$ cat config.mk
export PLATFORM = asap7
export DESIGN_NAME = gelu_seq_ctrl
export DESIGN_NICKNAME = d
export VERILOG_FILES = /design/src/rtl/gelu_pkg.sv /design/src/rtl/gelu_seq_ctrl.sv
export SDC_FILE = /design/constraint.sdc
export NUM_CORES = 1
export LEC_CHECK = 0
export BUFFER_PORTS_ARGS = -buffer_cell BUFx4_ASAP7_75t_R
export CORE_ASPECT_RATIO = 1.75
export CORE_MARGIN = 1
export CORE_UTILIZATION = 55
export CORNER = TC
export DETAILED_ROUTE_END_ITERATION = 12
export GPL_TIMING_DRIVEN = 1
export PLACE_DENSITY = 0.8
export SLEW_MARGIN = 20
export SYNTH_ARGS = -nofsm -noshare
export SYNTH_HDL_FRONTEND = slang
export SYNTH_SLANG_ARGS = --single-unit
$ cat constraint.sdc
# times in ps, capacitances in fF
create_clock -name clk -period 550 [get_ports clk]
set_input_delay 27.5 -clock clk [delete_from_list [all_inputs] [get_ports clk]]
set_output_delay 27.5 -clock clk [all_outputs]
set_load 1 [all_outputs]
$ cat src/rtl/gelu_pkg.sv
// Shared definitions for the GELU sequencer: state encoding, FP16 constants
// and the default datapath latency.
package gelu_pkg;

  typedef enum logic [2:0] {
    ST_IDLE  = 3'd0,
    ST_READ  = 3'd1,
    ST_LOAD  = 3'd2,
    ST_WAIT  = 3'd3,
    ST_WRITE = 3'd4,
    ST_FIN   = 3'd5
  } gelu_seq_state_t;

  localparam logic [15:0] FP16_ONE     = 16'h3C00;
  localparam logic [15:0] FP16_HALF    = 16'h3800;
  localparam int          GELU_LAT_DEF = 5;

endpackage

$ cat src/rtl/gelu_seq_ctrl.sv
// One-element-at-a-time sequencer: scratchpad read -> GELU datapath -> scratchpad write.
// Optional cycle counter output perf_cycles when GELU_SEQ_PERF_EN is defined.
module gelu_seq_ctrl
  import gelu_pkg::*;
#(
  parameter int GELU_LAT = GELU_LAT_DEF,
  parameter int AW       = 12,
  parameter int LW       = 12
) (
  input  logic          clk,
  input  logic          rst,
  input  logic          start,
  input  logic          abort,
  input  logic [AW-1:0] src_base,
  input  logic [AW-1:0] dst_base,
  input  logic [LW-1:0] len,
  output logic          rd_en,
  output logic [AW-1:0] rd_addr,
  input  logic [15:0]   rd_data,
  output logic          gelu_valid,
  output logic [15:0]   gelu_in,
  input  logic [15:0]   gelu_result,
  output logic          wr_en,
  output logic [AW-1:0] wr_addr,
  output logic [15:0]   wr_data,
  input  logic          wr_ready,
  output logic          busy,
  output logic          done,
  output logic [LW-1:0] elem_cnt
`ifdef GELU_SEQ_PERF_EN
  ,
  output logic [31:0]   perf_cycles
`endif
);

  localparam int WCW = (GELU_LAT > 1) ? $clog2(GELU_LAT) : 1;

  gelu_seq_state_t state_q, state_d;
  logic [AW-1:0]   src_q, src_d;
  logic [AW-1:0]   dst_q, dst_d;
  logic [LW-1:0]   len_q, len_d;
  logic [LW-1:0]   idx_q, idx_d;
  logic [LW-1:0]   elem_cnt_q, elem_cnt_d;
  logic [WCW-1:0]  wcnt_q, wcnt_d;
  logic            rd_en_q, rd_en_d;
  logic [AW-1:0]   rd_addr_q, rd_addr_d;
  logic            gelu_valid_q, gelu_valid_d;
  logic [15:0]     gelu_in_q, gelu_in_d;
  logic            wr_en_q, wr_en_d;
  logic [AW-1:0]   wr_addr_q, wr_addr_d;
  logic [15:0]     wr_data_q, wr_data_d;
  logic            busy_q, busy_d;
  logic            done_q, done_d;
  logic            start_acc;

  // abort has priority over start even in IDLE
  assign start_acc = (state_q == ST_IDLE) && start && !abort;

  always_comb begin
    state_d      = state_q;
    src_d        = src_q;
    dst_d        = dst_q;
    len_d        = len_q;
    idx_d        = idx_q;
    elem_cnt_d   = elem_cnt_q;
    wcnt_d       = wcnt_q;
    rd_en_d      = 1'b0;
    rd_addr_d    = rd_addr_q;
    gelu_valid_d = 1'b0;
    gelu_in_d    = gelu_in_q;
    wr_en_d      = 1'b0;
    wr_addr_d    = wr_addr_q;
    wr_data_d    = wr_data_q;
    done_d       = 1'b0;

    case (state_q)
      ST_IDLE: begin
        if (start_acc) begin
          src_d      = src_base;
          dst_d      = dst_base;
          len_d      = len;
          idx_d      = '0;
          elem_cnt_d = '0;
          if (len == '0) begin
            state_d = ST_FIN;
          end else begin
            state_d   = ST_READ;
            rd_en_d   = 1'b1;
            rd_addr_d = src_base;
          end
        end
      end
      ST_READ: state_d = ST_LOAD;
      ST_LOAD: begin
        gelu_in_d    = rd_data;
        gelu_valid_d = 1'b1;
        wcnt_d       = WCW'(GELU_LAT - 1);
        state_d      = ST_WAIT;
      end
      ST_WAIT: begin
        if (wcnt_q == '0) begin
          wr_data_d = gelu_result;
          wr_addr_d = dst_q + AW'(idx_q);
          wr_en_d   = 1'b1;
          state_d   = ST_WRITE;
        end else begin
          wcnt_d = wcnt_q - WCW'(1);
        end
      end
      ST_WRITE: begin
        if (wr_ready) begin
          idx_d      = idx_q + LW'(1);
          elem_cnt_d = elem_cnt_q + LW'(1);
          if (idx_d == len_q) begin
            state_d = ST_FIN;
            done_d  = 1'b1;
          end else begin
            state_d   = ST_READ;
            rd_en_d   = 1'b1;
            rd_addr_d = src_q + AW'(idx_d);
          end
        end else begin
          wr_en_d = 1'b1;
        end
      end
      ST_FIN: begin
        // a zero-length job enters FIN without done set, so it spends one extra cycle here
        if (done_q) state_d = ST_IDLE;
        else        done_d  = 1'b1;
      end
      default: state_d = ST_IDLE;
    endcase

    if (abort && (state_q != ST_IDLE) && (state_q != ST_FIN)) begin
      state_d      = ST_FIN;
      done_d       = 1'b1;
      rd_en_d      = 1'b0;
      gelu_valid_d = 1'b0;
      wr_en_d      = 1'b0;
    end

    busy_d = (state_d != ST_IDLE);
  end

  always_ff @(posedge clk or posedge rst) begin
    if (rst) begin
      state_q      <= ST_IDLE;
      src_q        <= '0;
      dst_q        <= '0;
      len_q        <= '0;
      idx_q        <= '0;
      elem_cnt_q   <= '0;
      wcnt_q       <= '0;
      rd_en_q      <= 1'b0;
      rd_addr_q    <= '0;
      gelu_valid_q <= 1'b0;
      gelu_in_q    <= '0;
      wr_en_q      <= 1'b0;
      wr_addr_q    <= '0;
      wr_data_q    <= '0;
      busy_q       <= 1'b0;
      done_q       <= 1'b0;
    end else begin
      state_q      <= state_d;
      src_q        <= src_d;
      dst_q        <= dst_d;
      len_q        <= len_d;
      idx_q        <= idx_d;
      elem_cnt_q   <= elem_cnt_d;
      wcnt_q       <= wcnt_d;
      rd_en_q      <= rd_en_d;
      rd_addr_q    <= rd_addr_d;
      gelu_valid_q <= gelu_valid_d;
      gelu_in_q    <= gelu_in_d;
      wr_en_q      <= wr_en_d;
      wr_addr_q    <= wr_addr_d;
      wr_data_q    <= wr_data_d;
      busy_q       <= busy_d;
      done_q       <= done_d;
    end
  end

  assign rd_en      = rd_en_q;
  assign rd_addr    = rd_addr_q;
  assign gelu_valid = gelu_valid_q;
  assign gelu_in    = gelu_in_q;
  assign wr_en      = wr_en_q;
  assign wr_addr    = wr_addr_q;
  assign wr_data    = wr_data_q;
  assign busy       = busy_q;
  assign done       = done_q;
  assign elem_cnt   = elem_cnt_q;

`ifdef GELU_SEQ_PERF_EN
  logic [31:0] perf_q, perf_d;

  always_comb begin
    perf_d = perf_q;
    if (start_acc)                      perf_d = '0;
    else if (busy_q && (perf_q != '1))  perf_d = perf_q + 32'd1;
  end

  always_ff @(posedge clk or posedge rst) begin
    if (rst) perf_q <= '0;
    else     perf_q <= perf_d;
  end

  assign perf_cycles = perf_q;
`endif

endmodule

==> impl_metrics.env, run 1 <==
export IMPL_status="finished, final reports clean"
export IMPL_setup_viol=0
export IMPL_netlist_area_um2=107
export IMPL_num_antenna_cells=0
export IMPL_post_cts_setup_buffers=0
export IMPL_cts_tree="built"
export IMPL_die_area_um2=256
export IMPL_dieWidth_um=12.5
export IMPL_routabilityCongestion=0.552
export IMPL_num_rows=67
export IMPL_htree_levels=4
export IMPL_synth_top_area_share_pct=45.1
export IMPL_synth_avg_cell_area_um2=0.143
export IMPL_yosysSeqAreaShare_pct=45.1
export IMPL_cp_required_ps=613
export IMPL_synth_warning_count=1
export IMPL_power_leakage_uw=0.109
export IMPL_ir_drop_mv=5.66
export IMPL_grt_overflow_total=0
export IMPL_cap_viol_max_count=0
export IMPL_multiInputGateArea_um2=50.2
export IMPL_comb_power_share_pct=52.7
export IMPL_synthArstFlopShare_pct=100
export IMPL_slew_headroom_pct=24.8
export IMPL_initial_core_util_pct=56.4
export IMPL_clk_path_buf_depth=2
export IMPL_finClkSkew_ps=5.35
export IMPL_hold_start="rd_data[1]"
export IMPL_hp_class="primary input to flop"
export IMPL_start_kind="flop"
export IMPL_ys_types=42
export IMPL_viasPerCell=6.27
export IMPL_r2r_start="idx_q[0]$_DFFE_PP0P_"
export IMPL_regArea_um2=48.1
export IMPL_hold_viol_final=0
export IMPL_insertion_delay_ps=83
export IMPL_layout_min_cycle_time_ps=485
export IMPL_ant_nets=0
export IMPL_synth_area_top_cells="DFFASRHQNx1 (45%), OA21x2 (9.0%), NAND2x1 (5.2%)"
export IMPL_drive_above_1_share_pct=47.9
export IMPL_worstMarginPinSlew_ps=241
export IMPL_cts_buffers=17
export IMPL_finalSetupTns_ps=0
export IMPL_grt_pass1_vias=7699
export IMPL_dp_hpwl_mm=1.65
export IMPL_grt_pass1_wl_mm=3.68
export IMPL_portBuffers=145
export IMPL_clkTransAtPathRegs_ps=14
export IMPL_fillerInstances=916
export IMPL_power_internal_uw=1190
export IMPL_power_switching_uw=617
export IMPL_critPathKind="flop to flop"
export IMPL_drt_initial_drc_count=170
export IMPL_fp_dieH_um=20.4
export IMPL_power_frac_clock_pct=15.9
export IMPL_critPathCaptureType="flop"
export IMPL_synth_cells=745
export IMPL_p_per_area_mw_per_mm2=12500
export IMPL_clock_fmax_ghz=2.06
export IMPL_core_um2=190
export IMPL_synth_main_ff_cell="DFFASRHQNx1"
export IMPL_cp_max_fo=12
export IMPL_yosysMostFrequentCell="DFFASRHQNx1"
export IMPL_drt_drc_violations_left=0
export IMPL_ios=146
export IMPL_dr_pass1_iters=4
export IMPL_whs_path_depth=4
export IMPL_grt_setup_unrepaired="false"
export IMPL_cts_root_buffer="BUFx4"
export IMPL_cts_sinks=127
export IMPL_power_frac_seq_pct=31.4
export IMPL_grtUsageTotal_pct=11.3
export IMPL_r2r_cells=13
export IMPL_synthTopCellsByCount="DFFASRHQNx1 (127), INVx1 (112), OA21x2 (94)"
export IMPL_cp_arrival_ps=547
export IMPL_hold_buffers=142
export IMPL_hold_end="gelu_in[1]$_DFFE_PP0P_"
export IMPL_nNetsFinal=1229
export IMPL_synth_area_leader_cell="DFFASRHQNx1"
export IMPL_utilization_pct=76.5
export IMPL_grt_max_degree=102
export IMPL_reg2reg_slack_ps=65
export IMPL_wl_per_cell_um=1.80
export IMPL_swShare_pct=34.1
export IMPL_ys_ff_latch=127
export IMPL_drt_wl_total_mm=2.33
export IMPL_report_final_slew_viol_count=0
export IMPL_fin_crit_sh_pct=88.1
export IMPL_post_cts_resized_instances=0
export IMPL_area_delta_synth_final_pct=35.8
export IMPL_worst_r2r_endpoint="rd_addr[9]$_DFFE_PP0P_"
export IMPL_via_count=8126
worst max-delay path: stages (launching register included):
cell,delay (ps)
DFFASRHQNx1,62
BUFx3,35
INVx1,27
OR2x2,33
FAx1,42
FAx1,53
AOI211x1,27
MAJx2,30
OA211x2,30
OA21x2,26
OA21x2,29
XNOR2x1,24
AND2x2,21
OA22x2,21
state kept, by name (all words and copies together) (netlist names), 12 cells and up:
| name | flops |
|---|---|
| wr_data | 16 |
| src_q | 12 |
| elem_cnt | 12 |
| wr_addr | 12 |
| idx_q | 12 |
| rd_addr | 12 |
| dst_q | 12 |
| len_q | 12 |
| gelu_in | 16 |
metrics by stage:
| stage | instances | instance area [um^2] | setup slack, ps | hold slack (ps) | total power (uW) |
|---|---|---|---|---|---|
| after global routing | 1295 | 145 | 52.7 | 0.549 | 1870 |
| final | 1295 | 145 | 65.3 | 3.57 | 1810 |
| after global placement | 1118 | 129 | 81.9 | 49.5 | 1500 |
| after CTS | 1290 | 144 | 69.5 | 0.133 | 1810 |
| after detailed placement | 1118 | 129 | 76.3 | 49.7 | 1500 |
| after floorplan | 871 | 112 | 59.5 | 24.6 | 1300 |
power groups by stage:
stage / registers [uW] / clock network, uW / logic (uW)
floorplan: 531 / 0 / 773
global placement: 572 / 0 / 923
detailed placement: 573 / 0 / 932
CTS: 568 / 291 / 952
global route: 577 / 299 / 995
finish: 569 / 288 / 954
cells by family after synthesis:
kind of cell	share of synthesized area, %
fa+ha+maj	3.00
other cells	0.0410
compound gates	19.1
simple gates	16.5
buf+inv	7.84
xor+xnor	8.46
flops	45.1
how the worst max path moves through the flow:
| stage | endpoint | slack (ps) | from |
|---|---|---|---|
| after global routing | rd_addr[9]$_DFFE_PP0P_ | 53 | idx_q[0]$_DFFE_PP0P_ |
| after CTS | rd_addr[9]$_DFFE_PP0P_ | 70 | idx_q[0]$_DFFE_PP0P_ |
| after global placement | rd_addr[9]$_DFFE_PP0P_ | 82 | idx_q[0]$_DFFE_PP0P_ |
| after detailed placement | rd_addr[9]$_DFFE_PP0P_ | 76 | idx_q[0]$_DFFE_PP0P_ |
| final | rd_addr[9]$_DFFE_PP0P_ | 65 | idx_q[0]$_DFFE_PP0P_ |
| after floorplan | wr_addr[11]$_DFFE_PP0P_ | 59 | idx_q[0]$_DFFE_PP0P_ |
placed cells by master, fill, tap and decap left out, drive strengths merged, types with 2 or more instances in the layout:
cell type / netlist / layout
OAI21: 15 / 15
AND2: 26 / 26
OR3: 16 / 16
NAND2: 65 / 65
DFFASRHQN: 127 / 127
XOR2: 19 / 19
MAJ: 15 / 15
AO21: 59 / 59
AOI21: 2 / 2
OA21: 94 / 94
OA211: 6 / 6
NOR3: 3 / 3
INV: 113 / 116
OR2: 18 / 18
AND3: 18 / 18
OR5: 10 / 10
TIEHI: 1 / 127
AO211: 2 / 2
NOR2: 17 / 17
XNOR2: 37 / 37
OAI22: 9 / 9
BUF: 42 / 329
OR4: 11 / 11
AO32: 2 / 2
FA: 6 / 6
AND4: 7 / 7
layout make-up:
cell class / instances / share of cell area (%)
Clock buffer: 27 / 3.40
Tap cell: 134 / 2.69
Clock inverter: 3 / 0.151
Timing Repair Buffer: 302 / 18.7
Inverter: 113 / 3.45
Tie cell: 127 / 3.83
Sequential cell: 127 / 33.2
Multi-Input combinational cell: 462 / 34.6
per-layer routing:
layer / up-vias / track usage [%] / wire, um
M7: - / 0 / 0
M6: 0 / 0 / 0
M5: 0 / 3.76 / 103
M4: 92 / 2.61 / 204
M3: 483 / 25.9 / 1320
M2: 4458 / 22.4 / 697
M1: 3093 / - / -
(Power assumes the default switching activity.)
==> inputs of run 2 (changes only) <==
--- a/config.mk
+++ b/config.mk
@@ -5,6 +5,7 @@
 export SDC_FILE = /design/constraint.sdc
 export NUM_CORES = 1
 export LEC_CHECK = 0
+export ABC_AREA = 1
 export BUFFER_PORTS_ARGS = -buffer_cell BUFx4_ASAP7_75t_R
 export CORE_ASPECT_RATIO = 1.75
 export CORE_MARGIN = 1
==> run 2 against run 1 <==
  * Count of clock-buffer cells in the layout fell by 5
  * Combinational power fell by 19%
  * Clock skew rose by 3.5 ps
  * Largest cell class unchanged
  * Sequential power fell by 8.6%
  * Critical endpoint is now rd_addr[7]$_DFFE_PP0P_
  * Highest routed layer unchanged
==> impl_metrics.env, run 2 <==
export IMPL_post_cts_resized_instances=0
export IMPL_p_per_area_mw_per_mm2=10600
export IMPL_ant_nets=0
export IMPL_nNetsFinal=1313
export IMPL_cp_arrival_ps=526
export IMPL_grt_overflow_total=0
export IMPL_fin_crit_sh_pct=84.4
export IMPL_power_leakage_uw=0.109
export IMPL_cts_root_buffer="BUFx4"
export IMPL_grt_pass1_vias=8166
export IMPL_ys_ff_latch=127
export IMPL_critPathCaptureType="flop"
export IMPL_ios=146
export IMPL_synth_avg_cell_area_um2=0.135
export IMPL_fin_ws_ps=86.0
export IMPL_synth_warning_count=1
export IMPL_num_antenna_cells=0
export IMPL_area_delta_synth_final_pct=35.8
export IMPL_hold_viol_final=0
export IMPL_power_frac_clock_pct=18.3
export IMPL_grt_max_degree=83
export IMPL_grt_setup_unrepaired="false"
export IMPL_via_count=8493
export IMPL_wl_m2_um=759
export IMPL_grt_pass1_wl_mm=3.97
export IMPL_power_internal_uw=984
export IMPL_hp_class="primary input to flop"
export IMPL_layout_min_cycle_time_ps=464
export IMPL_viasPerCell=6.14
export IMPL_synth_area_leader_cell="DFFASRHQNx1"
export IMPL_drt_wl_total_mm=2.50
export IMPL_htree_levels=4
export IMPL_clkTransAtPathRegs_ps=15
export IMPL_wl_m3_mm=1.42
export IMPL_core_um2=195
export IMPL_pre_cts_ws_ps=94.6
export IMPL_swShare_pct=37.7
export IMPL_synthTopCellsByCount="INVx1 (141), DFFASRHQNx1 (127), NOR2x1 (108)"
export IMPL_dieWidth_um=12.7
export IMPL_synthArstFlopShare_pct=100
export IMPL_synth_main_ff_cell="DFFASRHQNx1"
export IMPL_power_switching_uw=595
export IMPL_insertion_delay_ps=87
export IMPL_start_kind="flop"
export IMPL_routabilityCongestion=0.558
export IMPL_place_inst=1194
export IMPL_cap_viol_max_count=0
export IMPL_slew_headroom_pct=32.2
export IMPL_critPathKind="flop to flop"
export IMPL_netlist_area_um2=110
export IMPL_drt_initial_drc_count=134
export IMPL_clock_fmax_ghz=2.16
export IMPL_dr_pass1_iters=4
export IMPL_ir_drop_mv=4.71
export IMPL_synth_area_top_cells="DFFASRHQNx1 (44%), NOR2x1 (8.6%), AO21x1 (7.7%)"
export IMPL_synth_top_area_share_pct=43.9
export IMPL_fp_dieH_um=20.7
export IMPL_cp_required_ps=612
export IMPL_synth_cells=809
export IMPL_report_final_slew_viol_count=0
export IMPL_drive_above_1_share_pct=35.0
export IMPL_drt_drc_violations_left=0
export IMPL_cp_max_fo=21
export IMPL_portBuffers=145
export IMPL_post_cts_setup_buffers=0
export IMPL_layout_common_cells="BUFx2 (157), BUFx4 (146), INVx1 (140), DFFASRHQNx1 (127), TIEHIx1 (127)"
export IMPL_comb_power_share_pct=48.8
export IMPL_dp_hpwl_mm=1.84
export IMPL_top_layer_used="M5"
export IMPL_clk_path_buf_depth=2
export IMPL_status="finished, final reports clean"
export IMPL_initial_core_util_pct=56.1
export IMPL_cts_sinks=127
export IMPL_power_frac_seq_pct=32.9
export IMPL_num_rows=68
export IMPL_die_area_um2=262
export IMPL_ys_types=34
export IMPL_yosysMostFrequentCell="INVx1"
export IMPL_worstMarginPinSlew_ps=217
export IMPL_final_cells=1383
export IMPL_grtUsageTotal_pct=11.8
export IMPL_m4_length_um=183
export IMPL_cts_tree="built"
export IMPL_finClkSkew_ps=8.86
export IMPL_cts_buffers=17
export IMPL_yosysSeqAreaShare_pct=43.9
export IMPL_finalSetupTns_ps=0
export IMPL_setup_viol=0
export IMPL_wl_per_cell_um=1.81
export IMPL_final_common_cell="BUFx2"
==> run 2: cell types whose count changed after synthesis, sizes merged, moves of 20 or more <==
cell / delta
OA21: -78
NOR2: +96
AO21: +37
XNOR2: -29
OAI21: +20
INV: +30
AND3: +24
AOI21: +23
==> run 2: per-stage QoR <==
stage / total power [uW] / util (%) / cell area (um^2) / hold WS [ps]
after global placement: 1250 / 67.7 / 132 / 57.0
after CTS: 1580 / 75.9 / 148 / 0.0830
after global routing: 1630 / 76.2 / 149 / 0.178
after floorplan: 1060 / - / 115 / 34.9
after detailed placement: 1260 / 67.7 / 132 / 57.4
final: 1580 / 76.2 / 149 / 3.44
==> run 2: area by class of cell <==
class / count / area, um^2
clock buffer: 22 / 4.30
clock inverter: 10 / 0.919
fill: 940 / 46.5
inverter: 143 / 6.33
multi-input combinational: 508 / 52.5
sequential: 127 / 48.1
tap: 136 / 3.97
tie: 127 / 5.55
timing repair buffer: 310 / 27.1
==> run 2: critical path, stage by stage (launching register included) <==
cell and delay [ps]:
DFFASRHQNx1 88, NOR2x2 40, NAND2x2 37, OAI21x1 19, NAND2x1 32, XNOR2x2 44, OAI21x1 9, NOR2x1 13
NAND2x1 22, NOR2x1 18, AOI21x1 15, BUFx3 49, NOR2x1 25, AOI21x1 16
==> run 2: worst paths after layout <==
check | slack, ps | startpoint | to | depth (start not counted)
worst max-delay path | 86 | idx_q[0]$_DFFE_PP0P_ | rd_addr[7]$_DFFE_PP0P_ | 13
worst min-delay path | 3 | dst_base[7] | dst_q[7]$_DFFE_PP0P_ | 4
worst max register to register | 86 | idx_q[0]$_DFFE_PP0P_ | rd_addr[7]$_DFFE_PP0P_ | 13
worst min register to register | 57 | rd_addr[1]$_DFFE_PP0P_ | rd_addr[1]$_DFFE_PP0P_ | 1
max in group asynchronous | 392 | rst | src_q[8]$_DFFE_PP0P_ | 5
min in group asynchronous | 10 | rst | wr_data[13]$_DFFE_PP0P_ | 4
==> run 2: cell families after synthesis <==
kind of cell    count (synthesis)  share of synthesized area [%]
compound gates                201                           19.1
xor+xnor                       31                           4.54
fa+ha+maj                       6                           1.12
buf+inv                       173                           8.06
flops                         127                           43.9
other cells                     1                         0.0399
simple gates                  270                           23.2
==> run 2: layer usage <==
metal  GRT usage [%]  vias to the layer above
M1                 -                     3284
M2              21.8                     4599
M3              27.4                      508
M4              2.51                      102
M5              5.09                        0
M6                 0                        0
M7                 0                        -
==> run 2: repair_timing <==
action | 4_1_cts | 5_1_grt
endpoints found under the hold margin | 162 | 11
setup endpoints to repair | 0 | 0
hold buffers | 148 | 9
==> run 2: power by group through the flow <==
| stage | Clock [uW] | Sequential [uW] | Combinational [uW] |
|---|---|---|---|
| 2_1_floorplan | 0 | 505 | 560 |
| 3_3_place_gp | 0 | 523 | 725 |
| 3_5_place_dp | 0 | 525 | 732 |
| 4_1_cts | 291 | 520 | 768 |
| 5_1_grt | 300 | 527 | 807 |
| 6_report | 289 | 520 | 770 |
==> inputs of run 3 (changes only) <==
==> constraint.sdc (replaced) <==
# times in ps, capacitances in fF
create_clock -name clk -period 465 [get_ports clk]
set_input_delay 23.25 -clock clk [delete_from_list [all_inputs] [get_ports clk]]
set_output_delay 23.25 -clock clk [all_outputs]
set_load 1 [all_outputs]
==> run 3 against run 2 <==
  * Combinational power increased by 22%
  * Clock skew decreased by 2.9 ps
  * Core utilization up 1.3 points
  * Register-to-register slack worse by 61 ps
  * Power is 19% higher
  * First-iteration DRC count is 9.0% higher
  * Sequential share of layout area shrank 0.56 points
  * Via count increased by 3.1%
  * Critical endpoint is now wr_addr[10]$_DFFE_PP0P_
  * Non-clock buffer count up 37
  * Largest power group unchanged
  * Worst hold slack got worse by 0.15 ps
  * Setup slack got worse by 61 ps
==> impl_metrics.env, run 3 (synthesis gave the netlist of run 2 again) <==
export IMPL_crit_top_cell="FAx1"
export IMPL_layout_common_cells="BUFx2 (189), BUFx4 (146), INVx1 (140), DFFASRHQNx1 (127), TIEHIx1 (127)"
export IMPL_core_um2=195
export IMPL_clk_path_buf_depth=2
export IMPL_worstMarginPinSlew_ps=258
export IMPL_drive_above_1_share_pct=36.8
export IMPL_power_frac_seq_pct=32.8
export IMPL_place_inst=1199
export IMPL_swShare_pct=38.1
export IMPL_grtUsageTotal_pct=12.1
export IMPL_status="finished, final reports clean"
export IMPL_power_switching_uw=717
export IMPL_critPathCaptureType="flop"
export IMPL_slowest_delay_ps=80
export IMPL_insertion_delay_ps=85
export IMPL_report_final_slew_viol_count=0
export IMPL_total_power_uw=1880
export IMPL_dieWidth_um=12.7
export IMPL_ir_drop_mv=5.78
export IMPL_grt_setup_unrepaired="false"
export IMPL_wl_per_cell_um=1.84
export IMPL_grt_pass1_wl_mm=4.10
export IMPL_stdcell_area_um2=151
export IMPL_nNetsFinal=1350
export IMPL_critPathKind="flop to flop"
export IMPL_ios=146
export IMPL_power_internal_uw=1160
export IMPL_fin_crit_sh_pct=94.7
export IMPL_finalSetupTns_ps=0
export IMPL_cp_max_fo=6
export IMPL_clkTransAtPathRegs_ps=17
export IMPL_layout_min_cycle_time_ps=440
export IMPL_placed_cell_area_um2=133
export IMPL_drt_initial_drc_count=146
export IMPL_num_antenna_cells=0
export IMPL_hp_class="primary input to flop"
export IMPL_drt_wl_total_mm=2.61
export IMPL_num_rows=68
export IMPL_grt_max_degree=74
export IMPL_die_area_um2=262
export IMPL_post_cts_setup_buffers=0
export IMPL_utilization_pct=77.5
export IMPL_hold_buffers=161
export IMPL_fillerInstances=949
export IMPL_grt_overflow_total=0
export IMPL_finClkSkew_ps=5.95
export IMPL_cp_cell_sequence="NOR2x1, FAx1, AO22x1, OAI22x1, FAx1, INVx1, FAx1, NOR2x1, OA21x2, NAND2x1, AO22x1, XOR2x2, AO21x1"
export IMPL_power_leakage_uw=0.112
export IMPL_portBuffers=145
export IMPL_clock_fmax_ghz=2.27
export IMPL_dr_pass1_iters=4
export IMPL_cts_buffers=17
export IMPL_fp_dieH_um=20.7
export IMPL_post_cts_resized_instances=0
export IMPL_cp_required_ps=529
export IMPL_dp_hpwl_mm=1.86
export IMPL_final_common_cell="BUFx2"
export IMPL_setup_viol=0
export IMPL_cts_sinks=127
export IMPL_wl_m3_mm=1.55
export IMPL_routabilityCongestion=0.559
export IMPL_drt_drc_violations_left=0
export IMPL_p_per_area_mw_per_mm2=12400
export IMPL_comb_power_share_pct=49.8
export IMPL_slew_headroom_pct=19.3
export IMPL_initial_core_util_pct=56.1
export IMPL_start_kind="flop"
export IMPL_cap_viol_max_count=0
export IMPL_power_frac_clock_pct=17.4
export IMPL_final_cells=1420
export IMPL_reg2reg_slack_ps=25
export IMPL_hold_viol_final=0
export IMPL_via_count=8757
export IMPL_cts_tree="built"
export IMPL_cp_arrival_ps=504
export IMPL_grt_pass1_vias=8378
export IMPL_m4_length_um=191
export IMPL_cts_root_buffer="BUFx4"
export IMPL_ant_nets=0
export IMPL_area_delta_synth_final_pct=38.2
export IMPL_crit_path_top_delay_cell="DFFASRHQNx1"
export IMPL_htree_levels=4
export IMPL_wl_m2_um=786
export IMPL_viasPerCell=6.17
[run 3: path summary, 6_finish.rpt]
kind                                             start                      end  cells past startpoint
worst max-delay path              idx_q[0]$_DFFE_PP0P_  wr_addr[10]$_DFFE_PP0P_                     13
worst max register to register    idx_q[0]$_DFFE_PP0P_  wr_addr[10]$_DFFE_PP0P_                     13
worst min-delay path                       src_base[7]   rd_addr[7]$_DFFE_PP0P_                      5
max in group asynchronous                          rst  elem_cnt[7]$_DFFE_PP0P_                      5
worst min register to register  rd_addr[2]$_DFFE_PP0P_   rd_addr[2]$_DFFE_PP0P_                      1
min in group asynchronous                          rst  wr_data[13]$_DFFE_PP0P_                      4
[run 3: area by class of cell]
type                    count  area [um^2]  area share, %
clock inverters            12         1.02          0.674
repair buffers            347         29.9           19.8
multi-input cells         508         52.5           34.7
flip-flops and latches    127         48.1           31.8
tie cells                 127         5.55           3.67
well taps                 136         3.97           2.62
inverters                 143         6.33           4.18
clock buffers              20         3.92           2.59
[run 3: metal layers]
metal	vias up	track usage [%]	share of wire (%)
M7	-	0	0
M6	0	0	0
M5	0	3.70	3.4
M4	102	2.48	7.3
M3	502	29.4	59
M2	4795	22.5	30
M1	3358	-	-
[run 3: power by group through the flow]
| stage | logic [uW] | registers (uW) | clock network [uW] |
|---|---|---|---|
| 3_3_place_gp | 870 | 619 | 0 |
| 5_1_grt | 980 | 626 | 340 |
| 3_5_place_dp | 877 | 621 | 0 |
| 4_1_cts | 927 | 615 | 330 |
| 2_1_floorplan | 662 | 597 | 0 |
| 6_report | 938 | 617 | 327 |
[run 3: stage by stage]
step                worst slack, ps  hold WS [ps]
floorplan                      58.0          30.7
global placement               34.2          55.4
detailed placement             26.5          55.7
CTS                            21.9        0.0371
global route                   3.38         0.105
finish                         24.8          3.29
[run 3: critical path, delay by kind of cell (launching register included)]
family,cells,cell delay (ps)
and+or+nand+nor,3,71
DFF,1,80
AOI/OAI and AO/OA,5,124
buffers and inverters,1,22
xor gates and xnor gates,1,23
adders and majority gates,3,99
